## config.mk

```make
export PLATFORM = ihp-sg13g2
export DESIGN_NAME = ch7301_i2c_config_flat
export DESIGN_NICKNAME = d
export VERILOG_FILES = /design/src/rtl/ch7301_i2c_config_if.sv /design/src/rtl/ch7301_i2c_config.sv /design/src/flat_wrapper.sv
export SDC_FILE = /design/constraint.sdc
export NUM_CORES = 1
export LEC_CHECK = 0
export ABC_CLOCK_PERIOD_IN_PS = 3300
export BUFFER_PORTS_ARGS = -buffer_cell sg13g2_buf_2
export CORE_ASPECT_RATIO = 0.7
export CORE_MARGIN = 35
export CORE_UTILIZATION = 60
export DETAILED_ROUTE_END_ITERATION = 6
export GPL_ROUTABILITY_DRIVEN = 0
export PLACE_DENSITY = 0.88
export SYNTH_ARGS = -nofsm -noshare
export SYNTH_HDL_FRONTEND = slang
export SYNTH_SLANG_ARGS = --single-unit
```

## constraint.sdc

```tcl
create_clock -name clk -period 3.3 [get_ports clk]
set_clock_uncertainty 0.15 [all_clocks]
set_input_delay 0.165 -clock clk [delete_from_list [all_inputs] [get_ports clk]]
set_output_delay 0.165 -clock clk [all_outputs]
set_load 0.02 [all_outputs]
```

## src/rtl/ch7301_i2c_config_if.sv

```systemverilog
// ch7301_i2c_config_if: start/status handshake and open-drain I2C pad controls of the CH7301 configurator
interface ch7301_i2c_config_if;
  logic start, sda_i, scl_oe, sda_oe, busy, done, error;
  logic [3:0] reg_idx;
  modport master (input start, sda_i, output scl_oe, sda_oe, busy, done, error, reg_idx);
  modport slave (output start, sda_i, input scl_oe, sda_oe, busy, done, error, reg_idx);
endinterface

```

## src/rtl/ch7301_i2c_config.sv

```systemverilog
// ch7301_i2c_config: writes a fixed 9-entry register table to the CH7301 over I2C, with per-entry NACK retry
module ch7301_i2c_config #(
  parameter int CLK_DIV = 250,
  parameter logic [6:0] DEV_ADDR = 7'h76,
  parameter int MAX_RETRY = 3
) (
  input logic clk,
  input logic rst_n,
  ch7301_i2c_config_if.master bus
);
  localparam int DW = $clog2(CLK_DIV + 1);
  localparam logic [DW-1:0] DIV_END = DW'(CLK_DIV - 1);
  localparam logic [7:0] RETRY_END = 8'(MAX_RETRY);
  typedef enum logic [2:0] {IDLE, START, BYTE, ACK, STOP, GAP, FINISH, FAIL} state_t;
  state_t state;
  logic [DW-1:0] div;
  logic [1:0] q, byte_cnt;
  logic [2:0] bit_cnt, nxt_bit;
  logic [7:0] retry, cur_byte, nxt_byte;
  logic nack, tick;
  function automatic logic [15:0] entry(input logic [3:0] i);
    case (i)
      4'd0: entry = 16'h1C04;
      4'd1: entry = 16'h1D45;
      4'd2: entry = 16'h1F80;
      4'd3: entry = 16'h2109;
      4'd4: entry = 16'h3308;
      4'd5: entry = 16'h3416;
      4'd6: entry = 16'h3660;
      4'd7: entry = 16'h4818;
      default: entry = 16'h49C0;
    endcase
  endfunction
  function automatic logic [7:0] tx_byte(input logic [3:0] i, input logic [1:0] b);
    logic [15:0] e;
    e = entry(i);
    tx_byte = b == 2'd0 ? {DEV_ADDR, 1'b0} : b == 2'd1 ? e[15:8] : e[7:0];
  endfunction
  assign tick = div == DIV_END;
  assign nxt_bit = bit_cnt + 3'd1;
  assign cur_byte = tx_byte(bus.reg_idx, byte_cnt);
  assign nxt_byte = tx_byte(bus.reg_idx, byte_cnt + 2'd1);
  always_ff @(posedge clk or negedge rst_n)
    if (!rst_n) begin
      state <= IDLE;
      div <= '0;
      q <= '0;
      byte_cnt <= '0;
      bit_cnt <= '0;
      retry <= '0;
      nack <= 1'b0;
      bus.scl_oe <= 1'b0;
      bus.sda_oe <= 1'b0;
      bus.busy <= 1'b0;
      bus.done <= 1'b0;
      bus.error <= 1'b0;
      bus.reg_idx <= '0;
    end else begin
      div <= tick || state == IDLE ? '0 : div + 1'b1;
      case (state)
        IDLE: if (bus.start) begin
          state <= START;
          bus.busy <= 1'b1;
          bus.done <= 1'b0;
          bus.error <= 1'b0;
          bus.reg_idx <= '0;
          retry <= '0;
          nack <= 1'b0;
          q <= '0;
          byte_cnt <= '0;
          bit_cnt <= '0;
        end
        START: if (tick) begin
          q <= q + 2'd1;
          if (q == 2'd0) bus.sda_oe <= 1'b1;
          if (q == 2'd1) bus.scl_oe <= 1'b1;
          if (q == 2'd2) begin
            state <= BYTE;
            q <= '0;
            bus.sda_oe <= ~cur_byte[7];
          end
        end
        BYTE: if (tick) begin
          q <= q + 2'd1;
          if (q == 2'd1) bus.scl_oe <= 1'b0;
          if (q == 2'd3) begin
            bus.scl_oe <= 1'b1;
            bit_cnt <= nxt_bit;
            state <= bit_cnt == 3'd7 ? ACK : BYTE;
            bus.sda_oe <= bit_cnt == 3'd7 ? 1'b0 : ~cur_byte[~nxt_bit];
          end
        end
        ACK: if (tick) begin
          q <= q + 2'd1;
          if (q == 2'd1) bus.scl_oe <= 1'b0;
          if (q == 2'd2) nack <= bus.sda_i;
          if (q == 2'd3) begin
            bus.scl_oe <= 1'b1;
            byte_cnt <= byte_cnt + 2'd1;
            state <= nack || byte_cnt == 2'd2 ? STOP : BYTE;
            bus.sda_oe <= nack || byte_cnt == 2'd2 ? 1'b1 : ~nxt_byte[7];
          end
        end
        STOP: if (tick) begin
          q <= q + 2'd1;
          if (q == 2'd1) bus.scl_oe <= 1'b0;
          if (q == 2'd2) begin
            bus.sda_oe <= 1'b0;
            state <= GAP;
            q <= '0;
          end
        end
        GAP: if (tick) begin
          q <= q + 2'd1;
          if (q == 2'd3) begin
            byte_cnt <= '0;
            bit_cnt <= '0;
            nack <= 1'b0;
            if (nack) begin
              retry <= retry + 8'd1;
              state <= retry == RETRY_END ? FAIL : START;
            end else if (bus.reg_idx == 4'd8) state <= FINISH;
            else begin
              bus.reg_idx <= bus.reg_idx + 4'd1;
              retry <= '0;
              state <= START;
            end
          end
        end
        FINISH: begin
          bus.done <= 1'b1;
          bus.busy <= 1'b0;
          state <= IDLE;
        end
        FAIL: begin
          bus.error <= 1'b1;
          bus.busy <= 1'b0;
          state <= IDLE;
        end
      endcase
    end
endmodule

```

## src/flat_wrapper.sv

```systemverilog
// flat-port wrapper written by rule: the top's interface ports become plain ports
module ch7301_i2c_config_flat 
#(
  parameter int CLK_DIV = 250,
  parameter logic [6:0] DEV_ADDR = 7'h76,
  parameter int MAX_RETRY = 3
)
  (clk, rst_n, bus_start, bus_sda_i, bus_scl_oe, bus_sda_oe, bus_busy, bus_done, bus_error, bus_reg_idx);
  ch7301_i2c_config_if bus_i ();
  input logic clk;
  input logic rst_n;
  input wire logic [$bits(bus_i.start)-1:0] bus_start;
  input wire logic [$bits(bus_i.sda_i)-1:0] bus_sda_i;
  output wire logic [$bits(bus_i.scl_oe)-1:0] bus_scl_oe;
  output wire logic [$bits(bus_i.sda_oe)-1:0] bus_sda_oe;
  output wire logic [$bits(bus_i.busy)-1:0] bus_busy;
  output wire logic [$bits(bus_i.done)-1:0] bus_done;
  output wire logic [$bits(bus_i.error)-1:0] bus_error;
  output wire logic [$bits(bus_i.reg_idx)-1:0] bus_reg_idx;
  assign bus_i.start = bus_start;
  assign bus_i.sda_i = bus_sda_i;
  assign bus_scl_oe = bus_i.scl_oe;
  assign bus_sda_oe = bus_i.sda_oe;
  assign bus_busy = bus_i.busy;
  assign bus_done = bus_i.done;
  assign bus_error = bus_i.error;
  assign bus_reg_idx = bus_i.reg_idx;
  ch7301_i2c_config #(.CLK_DIV(CLK_DIV), .DEV_ADDR(DEV_ADDR), .MAX_RETRY(MAX_RETRY)) u_core (.clk(clk), .rst_n(rst_n), .bus(bus_i));
endmodule
```

**Word-level counts from Yosys, hierarchy flattened**

Memory sizes are Yosys's and may differ from the RTL's.
Index checks and enable logic that the tools add are counted.

- Bits in registers: 36
- Bits in read-only memories: 240
- Input port bits: 4
- Output and inout port bits: 9
- Memories kept: 2

Memory list:

| name | depth | bits a word | rd ports | clocked after memory_dff | write ports | RTL line | RTL |
|---|---|---|---|---|---|---|---|
| (name not given) | 8 | 15 | 1 | 0 | 0 | ch7301_i2c_config.sv:22 | `case (i)` |
| (name not given) | 8 | 15 | 1 | 0 | 0 | ch7301_i2c_config.sv:22 |  |

- Add/subtract/negate cells: 6
- Order comparisons: 1
- Equality and inequality tests: 37
- Muxes and demuxes: 83
- Bitwise operators: 4
- Reductions and logical operators: 31

Operators with widths:

| operator | number |
|---|---|
| 8-bit 2-to-1 mux | 10 |
| 3-bit 2-to-1 mux | 20 |
| 16-bit 2-to-1 mux | 2 |
| 2-bit by 1-bit != test with 1-bit output, second input constant | 15 |
| 1-bit 2-to-1 mux | 25 |
| 6-bit AND reduction | 4 |
| 3-bit case mux with 7 select lines | 1 |
| 4-bit 2-to-1 mux | 5 |
| 8-bit by 1-bit adder with 8-bit output, second input constant | 2 |
| 2-bit 2-to-1 mux | 8 |
| 8-bit case mux with 2 select lines | 1 |
| 3-bit equality test, second input constant | 5 |
| 2-bit case mux with 3 select lines | 2 |
| 3-bit nonzero test | 4 |
| 11-bit AND reduction | 1 |
| 5-bit AND reduction | 2 |
| 3-bit case mux with 3 select lines | 1 |
| 9-bit AND reduction | 1 |
| 8-bit by 2-bit equality test with 1-bit output, second input constant | 1 |
| 8-bit equality test, second input constant | 1 |
| 4-bit case mux with 2 select lines | 1 |
| 2-bit nonzero test | 4 |
| 2-bit by 1-bit equality test with 1-bit output, second input constant | 3 |
| 2-bit equality test, second input constant | 3 |
| other kinds (24) | 40 |

**Depth between registers and ports, before layout**

Gate-level depths: netlist of run 1.
An unclocked memory read counts as a cell.

- Depth in word-level cells: 11
- Depth in mapped cells: 8
- Gate-level depth less buffers: 6

**Worst setup path before layout of run 1**

Ideal clock, no wire load.

- Path kind: register to register
- From: register u_core.div[5]
- To: register u_core.state[2]
- Arrival: 1.134 ns
- Required time: 3.027 ns
- Slack: 1.893 ns
- Cell stages (with the launch flop): 7
- Path buffers: 0
- Cells stage by stage: dfrbpq_1 -> nand4_1 -> nor3_1 -> nand2_1 -> o21ai_1 -> mux2_1 -> a21oi_1

- Longest elaborated chain between the ends: 3
- Elaborated cells on any way between the ends: 7

Ends and longest elaborated chain:

| element | RTL line | RTL |
|---|---|---|
| start, declared | ch7301_i2c_config.sv:16 | `logic [DW-1:0] div;` |
| start signal, assigned | ch7301_i2c_config.sv:59 | `div <= tick \|\| state == IDLE ? '0 : div + 1'b1;` |
| 8-bit equality test (*) | ch7301_i2c_config.sv:39 | `assign tick = div == DIV_END;` |
| 2-bit by 1-bit != test with 1-bit output (no line) | - |  |
| 11-bit AND reduction (no line) (*) | - |  |
| end signal, assigned | ch7301_i2c_config.sv:89 | `state <= bit_cnt == 3'd7 ? ACK : BYTE;` |
| end signal, assigned | ch7301_i2c_config.sv:100 | `state <= nack \|\| byte_cnt == 2'd2 ? STOP : BYTE;` |
| end signal, assigned | ch7301_i2c_config.sv:121 | `state <= retry == RETRY_END ? FAIL : START;` |
| end, declared | ch7301_i2c_config.sv:15 | `state_t state;` |

Every way passes the cells marked *; elsewhere a longest branch is shown, timed or not.
A chain may end at the register's enable or synchronous reset.

**Worst setup path after layout of run 1**

- From: register u_core.div[5]
- To: register u_core.retry[5]

- Longest elaborated chain between the ends: 3

Ends and longest elaborated chain:

| element | RTL line | RTL |
|---|---|---|
| 8-bit equality test | ch7301_i2c_config.sv:39 |  |
| 2-bit by 1-bit != test with 1-bit output (no line) | - |  |
| 5-bit AND reduction (no line) | - |  |
| end signal, assigned | ch7301_i2c_config.sv:120 | `retry <= retry + 8'd1;` |
| end, declared | ch7301_i2c_config.sv:19 | `logic [7:0] retry, cur_byte, nxt_byte;` |

No other way between the ends.

==> impl_metrics.prom, run 1 <==
# TYPE chip_impl_metric gauge
chip_impl_info{name="run_status",value="complete, no violations"} 1
chip_impl_metric{name="synth_cell_types",unit=""} 31
chip_impl_metric{name="compound_cell_area_share_of_the_yosys_netlist",unit="%"} 19.1
chip_impl_metric{name="multiplexer_area_fraction_after_synthesis",unit="%"} 1.23
chip_impl_metric{name="synthToLayoutAreaGrowth",unit="%"} 6.02
chip_impl_metric{name="cts.repair.resized",unit=""} 0
chip_impl_info{name="rsz0062_at_grt",value="no"} 1
chip_impl_info{name="timing.critical_path.max_delay_family",value="simple AND/OR/NAND/NOR gates"} 1
chip_impl_metric{name="die_wd",unit="µm"} 173
chip_impl_info{name="regToRegEndpoint",value="u_core.retry[5]"} 1
chip_impl_metric{name="die_y",unit="µm"} 142
chip_impl_metric{name="grt_remaining_overflow",unit=""} 0
chip_impl_info{name="synth_area_leader_cell",value="sg13g2_dfrbpq_1"} 1
chip_impl_info{name="ys_flop_type",value="sg13g2_dfrbpq_1"} 1
chip_impl_info{name="main_combinational_cell_family_by_area_after_synthesis",value="simple AND/OR/NAND/NOR gates"} 1
chip_impl_info{name="timing.critical_path.slowest_stage_cell",value="sg13g2_nand3_1"} 1
chip_impl_metric{name="clk_path_buf_depth",unit=""} 2
chip_impl_metric{name="detailroute.wirelength.metal3",unit="mm"} 3.66
chip_impl_metric{name="grt_util_all_layers",unit="%"} 4.69
chip_impl_metric{name="fanout_violations",unit=""} 0
chip_impl_metric{name="p_leak",unit="nW"} 162
chip_impl_metric{name="yosysTopAreaCellShare",unit="%"} 39.8
chip_impl_metric{name="timing.critical_path.required",unit="ns"} 3.26
chip_impl_metric{name="hold_violations",unit=""} 0
chip_impl_metric{name="achievable-frequency",unit="MHz"} 571
chip_impl_info{name="path_cells",value="nand4_1 > nor4_2 > nand3_1 > nor3_1 > xnor2_1 > nor2_1"} 1
chip_impl_metric{name="synth_seq_cells",unit=""} 36
chip_impl_metric{name="portBuffers",unit=""} 12
chip_impl_metric{name="grt_max_degree",unit=""} 9
chip_impl_metric{name="holdWs",unit="ns"} 0.0426
chip_impl_metric{name="layout_cells_excl_fill",unit=""} 351
chip_impl_metric{name="worst-slew-pin-transition",unit="ns"} 0.406
chip_impl_info{name="critPathLaunch",value="u_core.div[5]"} 1
chip_impl_metric{name="synth.net_count",unit=""} 321
chip_impl_metric{name="routedWlPerCell",unit="µm"} 23.5
chip_impl_metric{name="detail_route.wirelength.metal2",unit="mm"} 4.21
chip_impl_info{name="setup.worst_path.class",value="flip-flop to flip-flop"} 1
chip_impl_metric{name="wire_length_of_the_first_global_routing_pass",unit="mm"} 13.1
chip_impl_info{name="synth.cells.most_frequent",value="42 x sg13g2_nor2_1, 37 x sg13g2_o21ai_1, 36 x sg13g2_dfrbpq_1, 28 x sg13g2_a21oi_1, 27 x sg13g2_nand2_1"} 1
chip_impl_metric{name="initial_antenna_violation_count",unit=""} 0
chip_impl_metric{name="totalNegativeSetupSlack",unit="ns"} 0
chip_impl_metric{name="timing.final.setup_violations",unit=""} 0
chip_impl_metric{name="floorplan.initialDensity",unit="%"} 63.7
chip_impl_metric{name="crit_buf_inv",unit=""} 0
chip_impl_metric{name="synth-simple-area-share",unit="%"} 28.5
chip_impl_metric{name="core.rowCount",unit=""} 18
chip_impl_metric{name="dr_pass1_iterations",unit=""} 4
chip_impl_metric{name="dieArea",unit="µm²"} 24500
chip_impl_metric{name="synth_seq_area_share",unit="%"} 39.8
chip_impl_metric{name="route.metal4.wl",unit="µm"} 393
chip_impl_info{name="start_kind",value="flip-flop"} 1
chip_impl_metric{name="num_tap_cells",unit=""} 0
chip_impl_metric{name="detailed_place_hpwl",unit="mm"} 6.18
chip_impl_metric{name="max-cap-violations",unit=""} 0
chip_impl_metric{name="io_pins",unit=""} 13
chip_impl_metric{name="layout_min_cycle_time",unit="ns"} 1.75
chip_impl_metric{name="total_power_divided_by_cell_area",unit="nW/µm²"} 168
chip_impl_metric{name="dpl.cell_count",unit=""} 336
chip_impl_metric{name="final_layout_size_suffix_gt1_share",unit="%"} 7.41
chip_impl_metric{name="timing.critical_path.depth",unit=""} 6
chip_impl_metric{name="nets",unit=""} 353
chip_impl_metric{name="cts-buffers-inserted",unit=""} 9
chip_impl_info{name="cts_tree",value="built"} 1
chip_impl_metric{name="finalCritPeriodShare",unit="%"} 53.1
chip_impl_metric{name="synth_xor_xnor_area_share",unit="%"} 4.91
chip_impl_metric{name="vdd_ir_drop_max",unit="µV"} 3100
chip_impl_metric{name="avgViaCountPerCell",unit=""} 6.68
chip_impl_metric{name="post_synth.cell_area_avg",unit="µm²"} 14.0
chip_impl_metric{name="post-route-drc-count",unit=""} 0
chip_impl_metric{name="vias",unit=""} 2344
chip_impl_info{name="min-delay-path-class",value="input pin to flip-flop"} 1
chip_impl_info{name="critical_path.endpoint_type",value="flip-flop"} 1
chip_impl_metric{name="arrival",unit="ns"} 1.71
chip_impl_metric{name="clkSlewWorstSetupHoldPaths",unit="ns"} 0.04
chip_impl_metric{name="htreeDepth",unit=""} 3
chip_impl_metric{name="crit_path_max_fanout",unit=""} 7
chip_impl_metric{name="initialDrtViolationCount",unit=""} 142
chip_impl_metric{name="slew_headroom",unit="%"} 83.8
chip_impl_metric{name="worst_skew_pair.late_latency",unit="ns"} 0.23
chip_impl_info{name="synthTopCellsByArea",value="sg13g2_dfrbpq_1 40%, sg13g2_o21ai_1 7.6%, sg13g2_nor2_1 6.9%"} 1
chip_impl_info{name="rr_startpoint",value="u_core.div[5]"} 1
chip_impl_metric{name="num_antenna_cells",unit=""} 0
chip_impl_metric{name="syn-instance-count",unit=""} 317
chip_impl_metric{name="cts_setup_buffers",unit=""} 0
chip_impl_metric{name="overall_routed_net_length",unit="mm"} 8.26
chip_impl_metric{name="cell_area_after_technology_mapping",unit="µm²"} 4430
chip_impl_info{name="setup.worst_path.end",value="u_core.retry[5]"} 1
chip_impl_info{name="synth.most_common_cell",value="sg13g2_nor2_1"} 1
chip_impl_metric{name="r2r_setup_slack",unit="ns"} 1.55
chip_impl_metric{name="synth.yosys.warnings",unit=""} 1
chip_impl_metric{name="rr_worst_depth",unit=""} 6
chip_impl_metric{name="cts_hold_repair.buffers",unit=""} 2
chip_impl_metric{name="via_count_of_the_first_global_routing_pass",unit=""} 2191
chip_impl_info{name="cts.root.buffer_cell",value="sg13g2_buf_4"} 1
chip_impl_metric{name="cts_sinks",unit=""} 36
chip_impl_metric{name="final_max_slew_viol_count",unit=""} 0
chip_impl_metric{name="placeableCoreArea",unit="µm²"} 6960
chip_impl_metric{name="critical_path.max_stage_delay",unit="ns"} 0.37
chip_impl_metric{name="postRouteAntennaNets",unit=""} 0
[report_power, final]
| group | internal, mW | switching (mW) |
|---|---|---|
| logic | 0.00334 | 0.00721 |
| registers | 0.564 | 0 |
| clock network | 0.103 | 0.109 |
| total | 0.671 | 0.116 |
[cells by family (layout without fill, tap and decap cells)]
| kind of cell | after synthesis | count (layout) |
|---|---|---|
| DFF | 36 | 36 |
| xor gates and xnor gates | 15 | 15 |
| buffers and inverters | 32 | 66 |
| muxes | 3 | 3 |
| and+or+nand+nor | 146 | 146 |
| AOI/OAI and AO/OA | 85 | 85 |
[registers in the layout, summed over array words and instances (netlist names)]
| signal | cells |
|---|---|
| u_core.bus.scl_oe | 1 |
| u_core.q | 2 |
| u_core.byte_cnt | 2 |
| u_core.bus.reg_idx | 4 |
| u_core.bus.done | 1 |
| u_core.bus.error | 1 |
| u_core.state | 3 |
| u_core.bus.sda_oe | 1 |
| u_core.bit_cnt | 3 |
| u_core.retry | 8 |
| u_core.div | 8 |
| u_core.bus.busy | 1 |
| u_core.nack | 1 |
[final cells by class]
class	count	area (µm²)
Multi-Input combinational cell	249	2380
Fill cell	363	2260
Sequential cell	36	1760
Timing Repair Buffer	40	330
Clock buffer	9	131
Inverter	13	70.8
Clock inverter	4	21.8
[placed cells by master, fill, tap and decap left out]
cell	count
sg13g2_a21o_1	5
sg13g2_a21oi_1	28
sg13g2_a21oi_2	1
sg13g2_a221oi_1	7
sg13g2_a22oi_1	7
sg13g2_and2_1	8
sg13g2_and3_1	1
sg13g2_buf_1	26
sg13g2_buf_2	12
sg13g2_buf_4	9
sg13g2_dfrbpq_1	36
sg13g2_dlygate4sd3_1	2
sg13g2_inv_1	17
sg13g2_mux2_1	3
sg13g2_nand2_1	27
sg13g2_nand2b_1	11
sg13g2_nand3_1	14
sg13g2_nand3b_1	4
sg13g2_nand4_1	5
sg13g2_nor2_1	42
sg13g2_nor2b_1	12
sg13g2_nor3_1	10
sg13g2_nor4_1	2
sg13g2_nor4_2	1
sg13g2_o21ai_1	37
sg13g2_or2_1	3
sg13g2_or2_2	2
sg13g2_or3_1	3
sg13g2_or3_2	1
sg13g2_xnor2_1	11
sg13g2_xor2_1	4
[per-stage QoR]
step	instance area [µm²]	util [%]	worst slack, ns	power (mW)
5_1_grt	4700	67.5	1.42	0.811
3_5_place_dp	4510	64.9	1.58	0.580
6_report	4700	67.5	1.55	0.787
3_3_place_gp	4510	64.9	1.66	0.580
2_1_floorplan	4430	-	1.89	0.572
4_1_cts	4700	67.5	1.56	0.794
[worst min-delay path by stage]
stage | slack [ns] | endpoint | cells past startpoint | from
after floorplan | 0.11 | u_core.bit_cnt[0] | 0 | rst_n
after global placement | 0.13 | u_core.bit_cnt[2] | 2 | u_core.bit_cnt[2]
after CTS | 0.03 | u_core.bus.busy | 3 | bus_start
final | 0.04 | u_core.bus.busy | 3 | bus_start
after detailed placement | 0.14 | u_core.bus.error | 2 | u_core.bus.error
after global routing | 0.04 | u_core.bus.busy | 3 | bus_start
[layer usage]
metal   part of all wire [%]  vias to the layer above  track usage [%]
Metal4                   4.8                        0           0.0546
Metal5                     0                        -                0
Metal1                     -                     1187                -
Metal3                    44                       91             7.56
Metal2                    51                     1066             11.6
[tightest hold or removal path: cells and delay by family]
family,cells,cell delay (ns)
compound gates,2,0.14
buf+inv,1,0.09
Note: power is estimated with default switching activity, not from simulation.
==> run 2: changes to the inputs <==
--- a/config.mk
+++ b/config.mk
@@ -5,7 +5,7 @@
 export SDC_FILE = /design/constraint.sdc
 export NUM_CORES = 1
 export LEC_CHECK = 0
-export ABC_CLOCK_PERIOD_IN_PS = 3300
+export ABC_CLOCK_PERIOD_IN_PS = 1790
 export BUFFER_PORTS_ARGS = -buffer_cell sg13g2_buf_2
 export CORE_ASPECT_RATIO = 0.7
 export CORE_MARGIN = 35
==> constraint.sdc (replaced) <==
create_clock -name clk -period 1.79 [get_ports clk]
set_clock_uncertainty 0.15 [all_clocks]
set_input_delay 0.0895 -clock clk [delete_from_list [all_inputs] [get_ports clk]]
set_output_delay 0.0895 -clock clk [all_outputs]
set_load 0.02 [all_outputs]
==> impl_metrics.prom, run 2 (synthesis gave the netlist of run 1 again) <==
# TYPE chip_impl_metric gauge
chip_impl_metric{name="totalNegativeSetupSlack",unit="ns"} 0
chip_impl_metric{name="floorplan.initialDensity",unit="%"} 63.7
chip_impl_metric{name="worst_skew_pair.late_latency",unit="ns"} 0.23
chip_impl_metric{name="overall_routed_net_length",unit="mm"} 8.15
chip_impl_metric{name="via_count_of_the_first_global_routing_pass",unit=""} 2217
chip_impl_info{name="rr_startpoint",value="u_core.div[5]"} 1
chip_impl_metric{name="die_wd",unit="µm"} 173
chip_impl_metric{name="use_metal2",unit="%"} 11.4
chip_impl_metric{name="nets",unit=""} 358
chip_impl_metric{name="grt_remaining_overflow",unit=""} 0
chip_impl_metric{name="fin_ws",unit="ns"} 0.212
chip_impl_metric{name="power.internal",unit="mW"} 1.24
chip_impl_metric{name="core.rowCount",unit=""} 18
chip_impl_metric{name="post-route-drc-count",unit=""} 0
chip_impl_info{name="hold_end",value="u_core.bit_cnt[2]"} 1
chip_impl_metric{name="worst-slew-pin-transition",unit="ns"} 0.298
chip_impl_metric{name="vdd_ir_drop_max",unit="µV"} 3520
chip_impl_metric{name="r2r_setup_slack",unit="ns"} 0.21
chip_impl_metric{name="placeableCoreArea",unit="µm²"} 6960
chip_impl_metric{name="clkSlewWorstSetupHoldPaths",unit="ns"} 0.04
chip_impl_metric{name="clk_path_buf_depth",unit=""} 2
chip_impl_metric{name="pre_cts_ws",unit="ns"} 0.233
chip_impl_metric{name="max-cap-violations",unit=""} 0
chip_impl_metric{name="routedWlPerCell",unit="µm"} 22.9
chip_impl_metric{name="seqPwrFrac",unit="%"} 72.2
chip_impl_info{name="regToRegEndpoint",value="u_core.state[2]"} 1
chip_impl_info{name="mostFrequentLayoutCells",value="42 x sg13g2_nor2_1, 37 x sg13g2_o21ai_1, 36 x sg13g2_dfrbpq_1"} 1
chip_impl_metric{name="post_route_standard_cell_area_excluding_fillers",unit="µm²"} 4740
chip_impl_metric{name="cts_hold_repair.buffers",unit=""} 3
chip_impl_metric{name="use_metal4",unit="%"} 0.0182
chip_impl_metric{name="crit_path_max_fanout",unit=""} 5
chip_impl_metric{name="fanout_violations",unit=""} 0
chip_impl_metric{name="slew_headroom",unit="%"} 88.1
chip_impl_metric{name="final_layout_size_suffix_gt1_share",unit="%"} 7.30
chip_impl_metric{name="postRouteAntennaNets",unit=""} 0
chip_impl_info{name="setup.worst_path.class",value="flip-flop to flip-flop"} 1
chip_impl_metric{name="grt_max_degree",unit=""} 9
chip_impl_info{name="run_status",value="complete, no violations"} 1
chip_impl_metric{name="cts_setup_buffers",unit=""} 0
chip_impl_metric{name="timing.critical_path.required",unit="ns"} 1.75
chip_impl_metric{name="swShare",unit="%"} 14.1
chip_impl_metric{name="num_tap_cells",unit=""} 0
chip_impl_metric{name="avgViaCountPerCell",unit=""} 6.44
chip_impl_metric{name="power_frac_comb",unit="%"} 1.4
chip_impl_metric{name="total_power_divided_by_cell_area",unit="nW/µm²"} 304
chip_impl_info{name="cts.root.buffer_cell",value="sg13g2_buf_4"} 1
chip_impl_metric{name="num_antenna_cells",unit=""} 0
chip_impl_info{name="top_regs",value="u_core.div: 8 flops, u_core.retry: 8 flops, u_core.bus.reg_idx: 4 flops"} 1
chip_impl_info{name="critical_path.endpoint_type",value="flip-flop"} 1
chip_impl_metric{name="cts.repair.resized",unit=""} 0
chip_impl_metric{name="layout_min_cycle_time",unit="ns"} 1.58
chip_impl_metric{name="die_y",unit="µm"} 142
chip_impl_metric{name="hold-path-cell-count",unit=""} 2
chip_impl_metric{name="initialDrtViolationCount",unit=""} 105
chip_impl_info{name="min-delay-path-class",value="flip-flop to flip-flop"} 1
chip_impl_info{name="cts_tree",value="built"} 1
chip_impl_metric{name="portBuffers",unit=""} 12
chip_impl_metric{name="cts_sinks",unit=""} 36
chip_impl_metric{name="grt_util_all_layers",unit="%"} 4.65
chip_impl_metric{name="hold_violations",unit=""} 0
chip_impl_info{name="rsz0062_at_grt",value="no"} 1
chip_impl_metric{name="cts-buffers-inserted",unit=""} 9
chip_impl_metric{name="final_max_slew_viol_count",unit=""} 0
chip_impl_metric{name="htreeDepth",unit=""} 3
chip_impl_info{name="hold_path.startpoint",value="u_core.bit_cnt[2]"} 1
chip_impl_metric{name="grt.metal3_usage",unit="%"} 7.54
chip_impl_metric{name="detailed_place_hpwl",unit="mm"} 6.36
chip_impl_metric{name="dr_pass1_iterations",unit=""} 4
chip_impl_metric{name="wire_length_of_the_first_global_routing_pass",unit="mm"} 13.2
chip_impl_info{name="start_kind",value="flip-flop"} 1
chip_impl_metric{name="dieArea",unit="µm²"} 24500
chip_impl_metric{name="p_sw",unit="µW"} 204
chip_impl_metric{name="synthToLayoutAreaGrowth",unit="%"} 7.04
chip_impl_metric{name="total_power",unit="mW"} 1.44
chip_impl_metric{name="initial_antenna_violation_count",unit=""} 0
chip_impl_metric{name="io_pins",unit=""} 13
chip_impl_metric{name="finalCritPeriodShare",unit="%"} 88.1
chip_impl_metric{name="timing.final.setup_violations",unit=""} 0
chip_impl_metric{name="rr_worst_depth",unit=""} 6
chip_impl_metric{name="share_clk_of_total_power",unit="%"} 26.4
chip_impl_metric{name="achievable-frequency",unit="MHz"} 634
chip_impl_metric{name="arrival",unit="ns"} 1.54
chip_impl_metric{name="p_leak",unit="nW"} 160
chip_impl_metric{name="post_dp_cell_area",unit="µm²"} 4540
chip_impl_info{name="grt_max_usage_layer",value="Metal2"} 1
chip_impl_info{name="mostFrequentLayoutCell",value="sg13g2_nor2_1"} 1
chip_impl_metric{name="vias",unit=""} 2291
run 2: per-stage QoR:
stage          cells  hold slack, ns  util [%]
2_1_floorplan    317          0.0365         -
3_3_place_gp     340           0.133      65.3
3_5_place_dp     340           0.135      65.3
4_1_cts          356           0.149      68.2
5_1_grt          356           0.180      68.2
6_report         356           0.150      68.2
run 2: power groups by stage:
stage / Combinational [mW] / Sequential (mW) / Clock (mW)
floorplan: 0.000657 / 1.05 / 0
global placement: 0.0166 / 1.05 / 0
detailed placement: 0.0167 / 1.05 / 0
CTS: 0.0207 / 1.04 / 0.384
global route: 0.0222 / 1.04 / 0.423
finish: 0.0204 / 1.04 / 0.381
run 2: worst max-delay path: stages (launching register included):
cell,delay [ns]
sg13g2_dfrbpq_1,0.23
sg13g2_nand4_1,0.22
sg13g2_nor3_1,0.19
sg13g2_nand2_1,0.13
sg13g2_o21ai_1,0.26
sg13g2_mux2_1,0.22
sg13g2_a21oi_1,0.06
run 2: routing by layer:
| metal | wire length [µm] | up-vias | part of all wire, % |
|---|---|---|---|
| Metal5 | 0 | - | 0 |
| Metal4 | 273 | 0 | 3.3 |
| Metal3 | 3670 | 67 | 45 |
| Metal2 | 4210 | 1025 | 52 |
| Metal1 | - | 1199 | - |
run 2: layout make-up:
| type | count | area, µm² |
|---|---|---|
| Clock buffer | 9 | 131 |
| Clock inverter | 4 | 21.8 |
| Fill cell | 350 | 2210 |
| Inverter | 13 | 70.8 |
| Multi-Input combinational cell | 249 | 2380 |
| Sequential cell | 36 | 1760 |
| Timing Repair Buffer | 45 | 376 |
run 2: worst max-delay path by stage:
stage,to,from,slack (ns),cells past startpoint
after floorplan,u_core.state[2],u_core.div[5],0.38,6
after global placement,u_core.retry[7],u_core.div[5],0.32,6
after detailed placement,u_core.retry[7],u_core.div[5],0.23,6
after CTS,u_core.retry[7],u_core.div[5],0.22,6
after global routing,u_core.bus.reg_idx[3],u_core.div[4],0.06,6
final,u_core.state[2],u_core.div[5],0.21,6
==> run 3: changes to the inputs <==
--- a/config.mk
+++ b/config.mk
@@ -6,13 +6,13 @@
 export NUM_CORES = 1
 export LEC_CHECK = 0
 export ABC_CLOCK_PERIOD_IN_PS = 1790
-export BUFFER_PORTS_ARGS = -buffer_cell sg13g2_buf_2
 export CORE_ASPECT_RATIO = 0.7
-export CORE_MARGIN = 35
 export CORE_UTILIZATION = 60
 export DETAILED_ROUTE_END_ITERATION = 6
+export DONT_BUFFER_PORTS = 1
 export GPL_ROUTABILITY_DRIVEN = 0
-export PLACE_DENSITY = 0.88
+export PLACE_DENSITY = 0.86
+export REMOVE_ABC_BUFFERS = 1
 export SYNTH_ARGS = -nofsm -noshare
 export SYNTH_HDL_FRONTEND = slang
 export SYNTH_SLANG_ARGS = --single-unit
==> impl_metrics.prom, run 3 (synthesis gave the netlist of run 1 again) <==
# TYPE chip_impl_metric gauge
chip_impl_metric{name="arrival",unit="ns"} 1.54
chip_impl_metric{name="layout_cells_excl_fill",unit=""} 350
chip_impl_metric{name="worst_skew_pair.late_latency",unit="ns"} 0.22
chip_impl_info{name="mostFrequentLayoutCells",value="42 x sg13g2_nor2_1, 37 x sg13g2_o21ai_1, 36 x sg13g2_dfrbpq_1"} 1
chip_impl_metric{name="max-cap-violations",unit=""} 0
chip_impl_info{name="rsz0062_at_grt",value="no"} 1
chip_impl_metric{name="avgViaCountPerCell",unit=""} 6.53
chip_impl_metric{name="crit_path_max_fanout",unit=""} 5
chip_impl_metric{name="fanout_violations",unit=""} 0
chip_impl_metric{name="p_leak",unit="nW"} 164
chip_impl_metric{name="io_pins",unit=""} 13
chip_impl_metric{name="total_power_divided_by_cell_area",unit="nW/µm²"} 308
chip_impl_metric{name="dr_pass1_iterations",unit=""} 4
chip_impl_metric{name="detail_route.wirelength.metal2",unit="mm"} 3.76
chip_impl_metric{name="grt.metal3_usage",unit="%"} 12.7
chip_impl_info{name="start_kind",value="flip-flop"} 1
chip_impl_metric{name="cts-buffers-inserted",unit=""} 9
chip_impl_metric{name="placeableCoreArea",unit="µm²"} 6960
chip_impl_metric{name="post-route-drc-count",unit=""} 0
chip_impl_metric{name="nets",unit=""} 352
chip_impl_metric{name="use_metal2",unit="%"} 18.6
chip_impl_metric{name="core.rowCount",unit=""} 18
chip_impl_info{name="setup.worst_path.class",value="flip-flop to flip-flop"} 1
chip_impl_metric{name="slew_headroom",unit="%"} 85.3
chip_impl_metric{name="wire_length_of_the_first_global_routing_pass",unit="mm"} 12.9
chip_impl_metric{name="grt_max_degree",unit=""} 37
chip_impl_metric{name="clk_path_buf_depth",unit=""} 2
chip_impl_metric{name="achievable-frequency",unit="MHz"} 622
chip_impl_metric{name="initialDrtViolationCount",unit=""} 128
chip_impl_metric{name="final_max_slew_viol_count",unit=""} 0
chip_impl_info{name="cts.root.buffer_cell",value="sg13g2_buf_4"} 1
chip_impl_metric{name="overall_routed_net_length",unit="mm"} 7.91
chip_impl_metric{name="portBuffers",unit=""} 0
chip_impl_info{name="run_status",value="complete, no violations"} 1
chip_impl_metric{name="num_antenna_cells",unit=""} 0
chip_impl_info{name="path_cells",value="nand4_1 > or3_1 > a221oi_1 > nand2_1 > xnor2_1 > a221oi_1"} 1
chip_impl_metric{name="htreeDepth",unit=""} 3
chip_impl_metric{name="grt_remaining_overflow",unit=""} 0
chip_impl_metric{name="vdd_ir_drop_max",unit="µV"} 3650
chip_impl_metric{name="postRouteAntennaNets",unit=""} 0
chip_impl_metric{name="rr_worst_depth",unit=""} 6
chip_impl_metric{name="num_tap_cells",unit=""} 0
chip_impl_metric{name="use_metal4",unit="%"} 0
chip_impl_metric{name="holdWs",unit="ns"} 0.0330
chip_impl_info{name="top_regs",value="u_core.div: 8 flops, u_core.retry: 8 flops, u_core.bus.reg_idx: 4 flops"} 1
chip_impl_metric{name="detailed_place_hpwl",unit="mm"} 5.78
chip_impl_metric{name="hold_violations",unit=""} 0
chip_impl_metric{name="dieArea",unit="µm²"} 14700
chip_impl_metric{name="synthToLayoutAreaGrowth",unit="%"} 5.61
chip_impl_info{name="timing.critical_path.slowest_stage_cell",value="sg13g2_a221oi_1"} 1
chip_impl_info{name="cts_tree",value="built"} 1
chip_impl_metric{name="vias",unit=""} 2286
chip_impl_metric{name="critical_path.max_stage_delay",unit="ns"} 0.35
chip_impl_metric{name="cts_setup_buffers",unit=""} 0
chip_impl_metric{name="die_wd",unit="µm"} 138
chip_impl_metric{name="totalNegativeSetupSlack",unit="ns"} 0
chip_impl_metric{name="die_y",unit="µm"} 107
chip_impl_metric{name="cts_sinks",unit=""} 36
chip_impl_info{name="grt_max_usage_layer",value="Metal2"} 1
chip_impl_metric{name="finalCritPeriodShare",unit="%"} 89.9
chip_impl_metric{name="route.metal4.wl",unit="µm"} 415
chip_impl_metric{name="layout_min_cycle_time",unit="ns"} 1.61
chip_impl_metric{name="timing.critical_path.required",unit="ns"} 1.72
chip_impl_metric{name="dpl.cell_count",unit=""} 328
chip_impl_metric{name="detailroute.wirelength.metal3",unit="mm"} 3.70
chip_impl_metric{name="hold-path-cell-count",unit=""} 3
chip_impl_metric{name="timing.final.setup_violations",unit=""} 0
chip_impl_metric{name="routedWlPerCell",unit="µm"} 22.6
chip_impl_metric{name="initial_antenna_violation_count",unit=""} 0
chip_impl_info{name="cpMostUsedCell",value="sg13g2_a221oi_1"} 1
chip_impl_info{name="min-delay-path-class",value="input pin to flip-flop"} 1
chip_impl_metric{name="floorplan.initialDensity",unit="%"} 63.7
chip_impl_info{name="mostFrequentLayoutCell",value="sg13g2_nor2_1"} 1
chip_impl_metric{name="via_count_of_the_first_global_routing_pass",unit=""} 2288
chip_impl_metric{name="final_layout_size_suffix_gt1_share",unit="%"} 4.29
chip_impl_metric{name="worst-slew-pin-transition",unit="ns"} 0.369
chip_impl_metric{name="clkSlewWorstSetupHoldPaths",unit="ns"} 0.04
chip_impl_info{name="critical_path.endpoint_type",value="flip-flop"} 1
chip_impl_metric{name="grt_util_all_layers",unit="%"} 7.59
run 3: path summary, 6_finish.rpt:
| kind | start | to | slack [ns] |
|---|---|---|---|
| worst max-delay path | u_core.div[5] | u_core.q[1] | 0.18 |
| worst max register to register | u_core.div[5] | u_core.q[1] | 0.18 |
| worst min-delay path | bus_start | u_core.nack | 0.03 |
| worst min register to register | u_core.bit_cnt[1] | u_core.bit_cnt[1] | 0.16 |
| max in group asynchronous | rst_n | u_core.bus.reg_idx[1] | 0.80 |
| min in group asynchronous | rst_n | u_core.byte_cnt[0] | 0.40 |
run 3: cell type report:
| type | count | area (µm²) |
|---|---|---|
| Clock inverter | 4 | 21.8 |
| Sequential cell | 36 | 1760 |
| Timing Repair Buffer | 39 | 312 |
| Inverter | 13 | 70.8 |
| Multi-Input combinational cell | 249 | 2380 |
| Clock buffer | 9 | 131 |
| Fill cell | 354 | 2280 |
run 3: metal layers:
metal	up-vias	share of wire [%]
Metal1	1183	-
Metal2	1005	48
Metal3	94	47
Metal4	4	5.2
Metal5	-	0.37
run 3: through the flow:
step                      setup slack, ns  total power, mW  util (%)  instance area (µm²)
after floorplan                     0.313             1.05         -                 4210
after global placement              0.317             1.05      63.7                 4430
after detailed placement            0.238             1.05      63.7                 4430
after CTS                           0.217             1.45      66.6                 4640
after global routing               0.0922             1.48      67.3                 4680
final                               0.181             1.44      67.3                 4680
run 3: timing repair:
action                    in CTS  in global routing
hold buffers                   3                  0
resized for setup              0                  0
hold endpoints to repair      42                  0
run 3: worst max-delay path: cells and delay by family (launching register included):
kind / cells / cell delay (ns)
compound gates: 2 / 0.43
xor+xnor: 1 / 0.11
flops: 1 / 0.22
simple gates: 3 / 0.56
run 3: power breakdown:
| part | internal, mW | total [mW] | switching, mW |
|---|---|---|---|
| clock | 0.191 | 0.383 | 0.192 |
| combinational | 0.00601 | 0.0188 | 0.0127 |
| sequential | 1.04 | 1.04 | 0 |
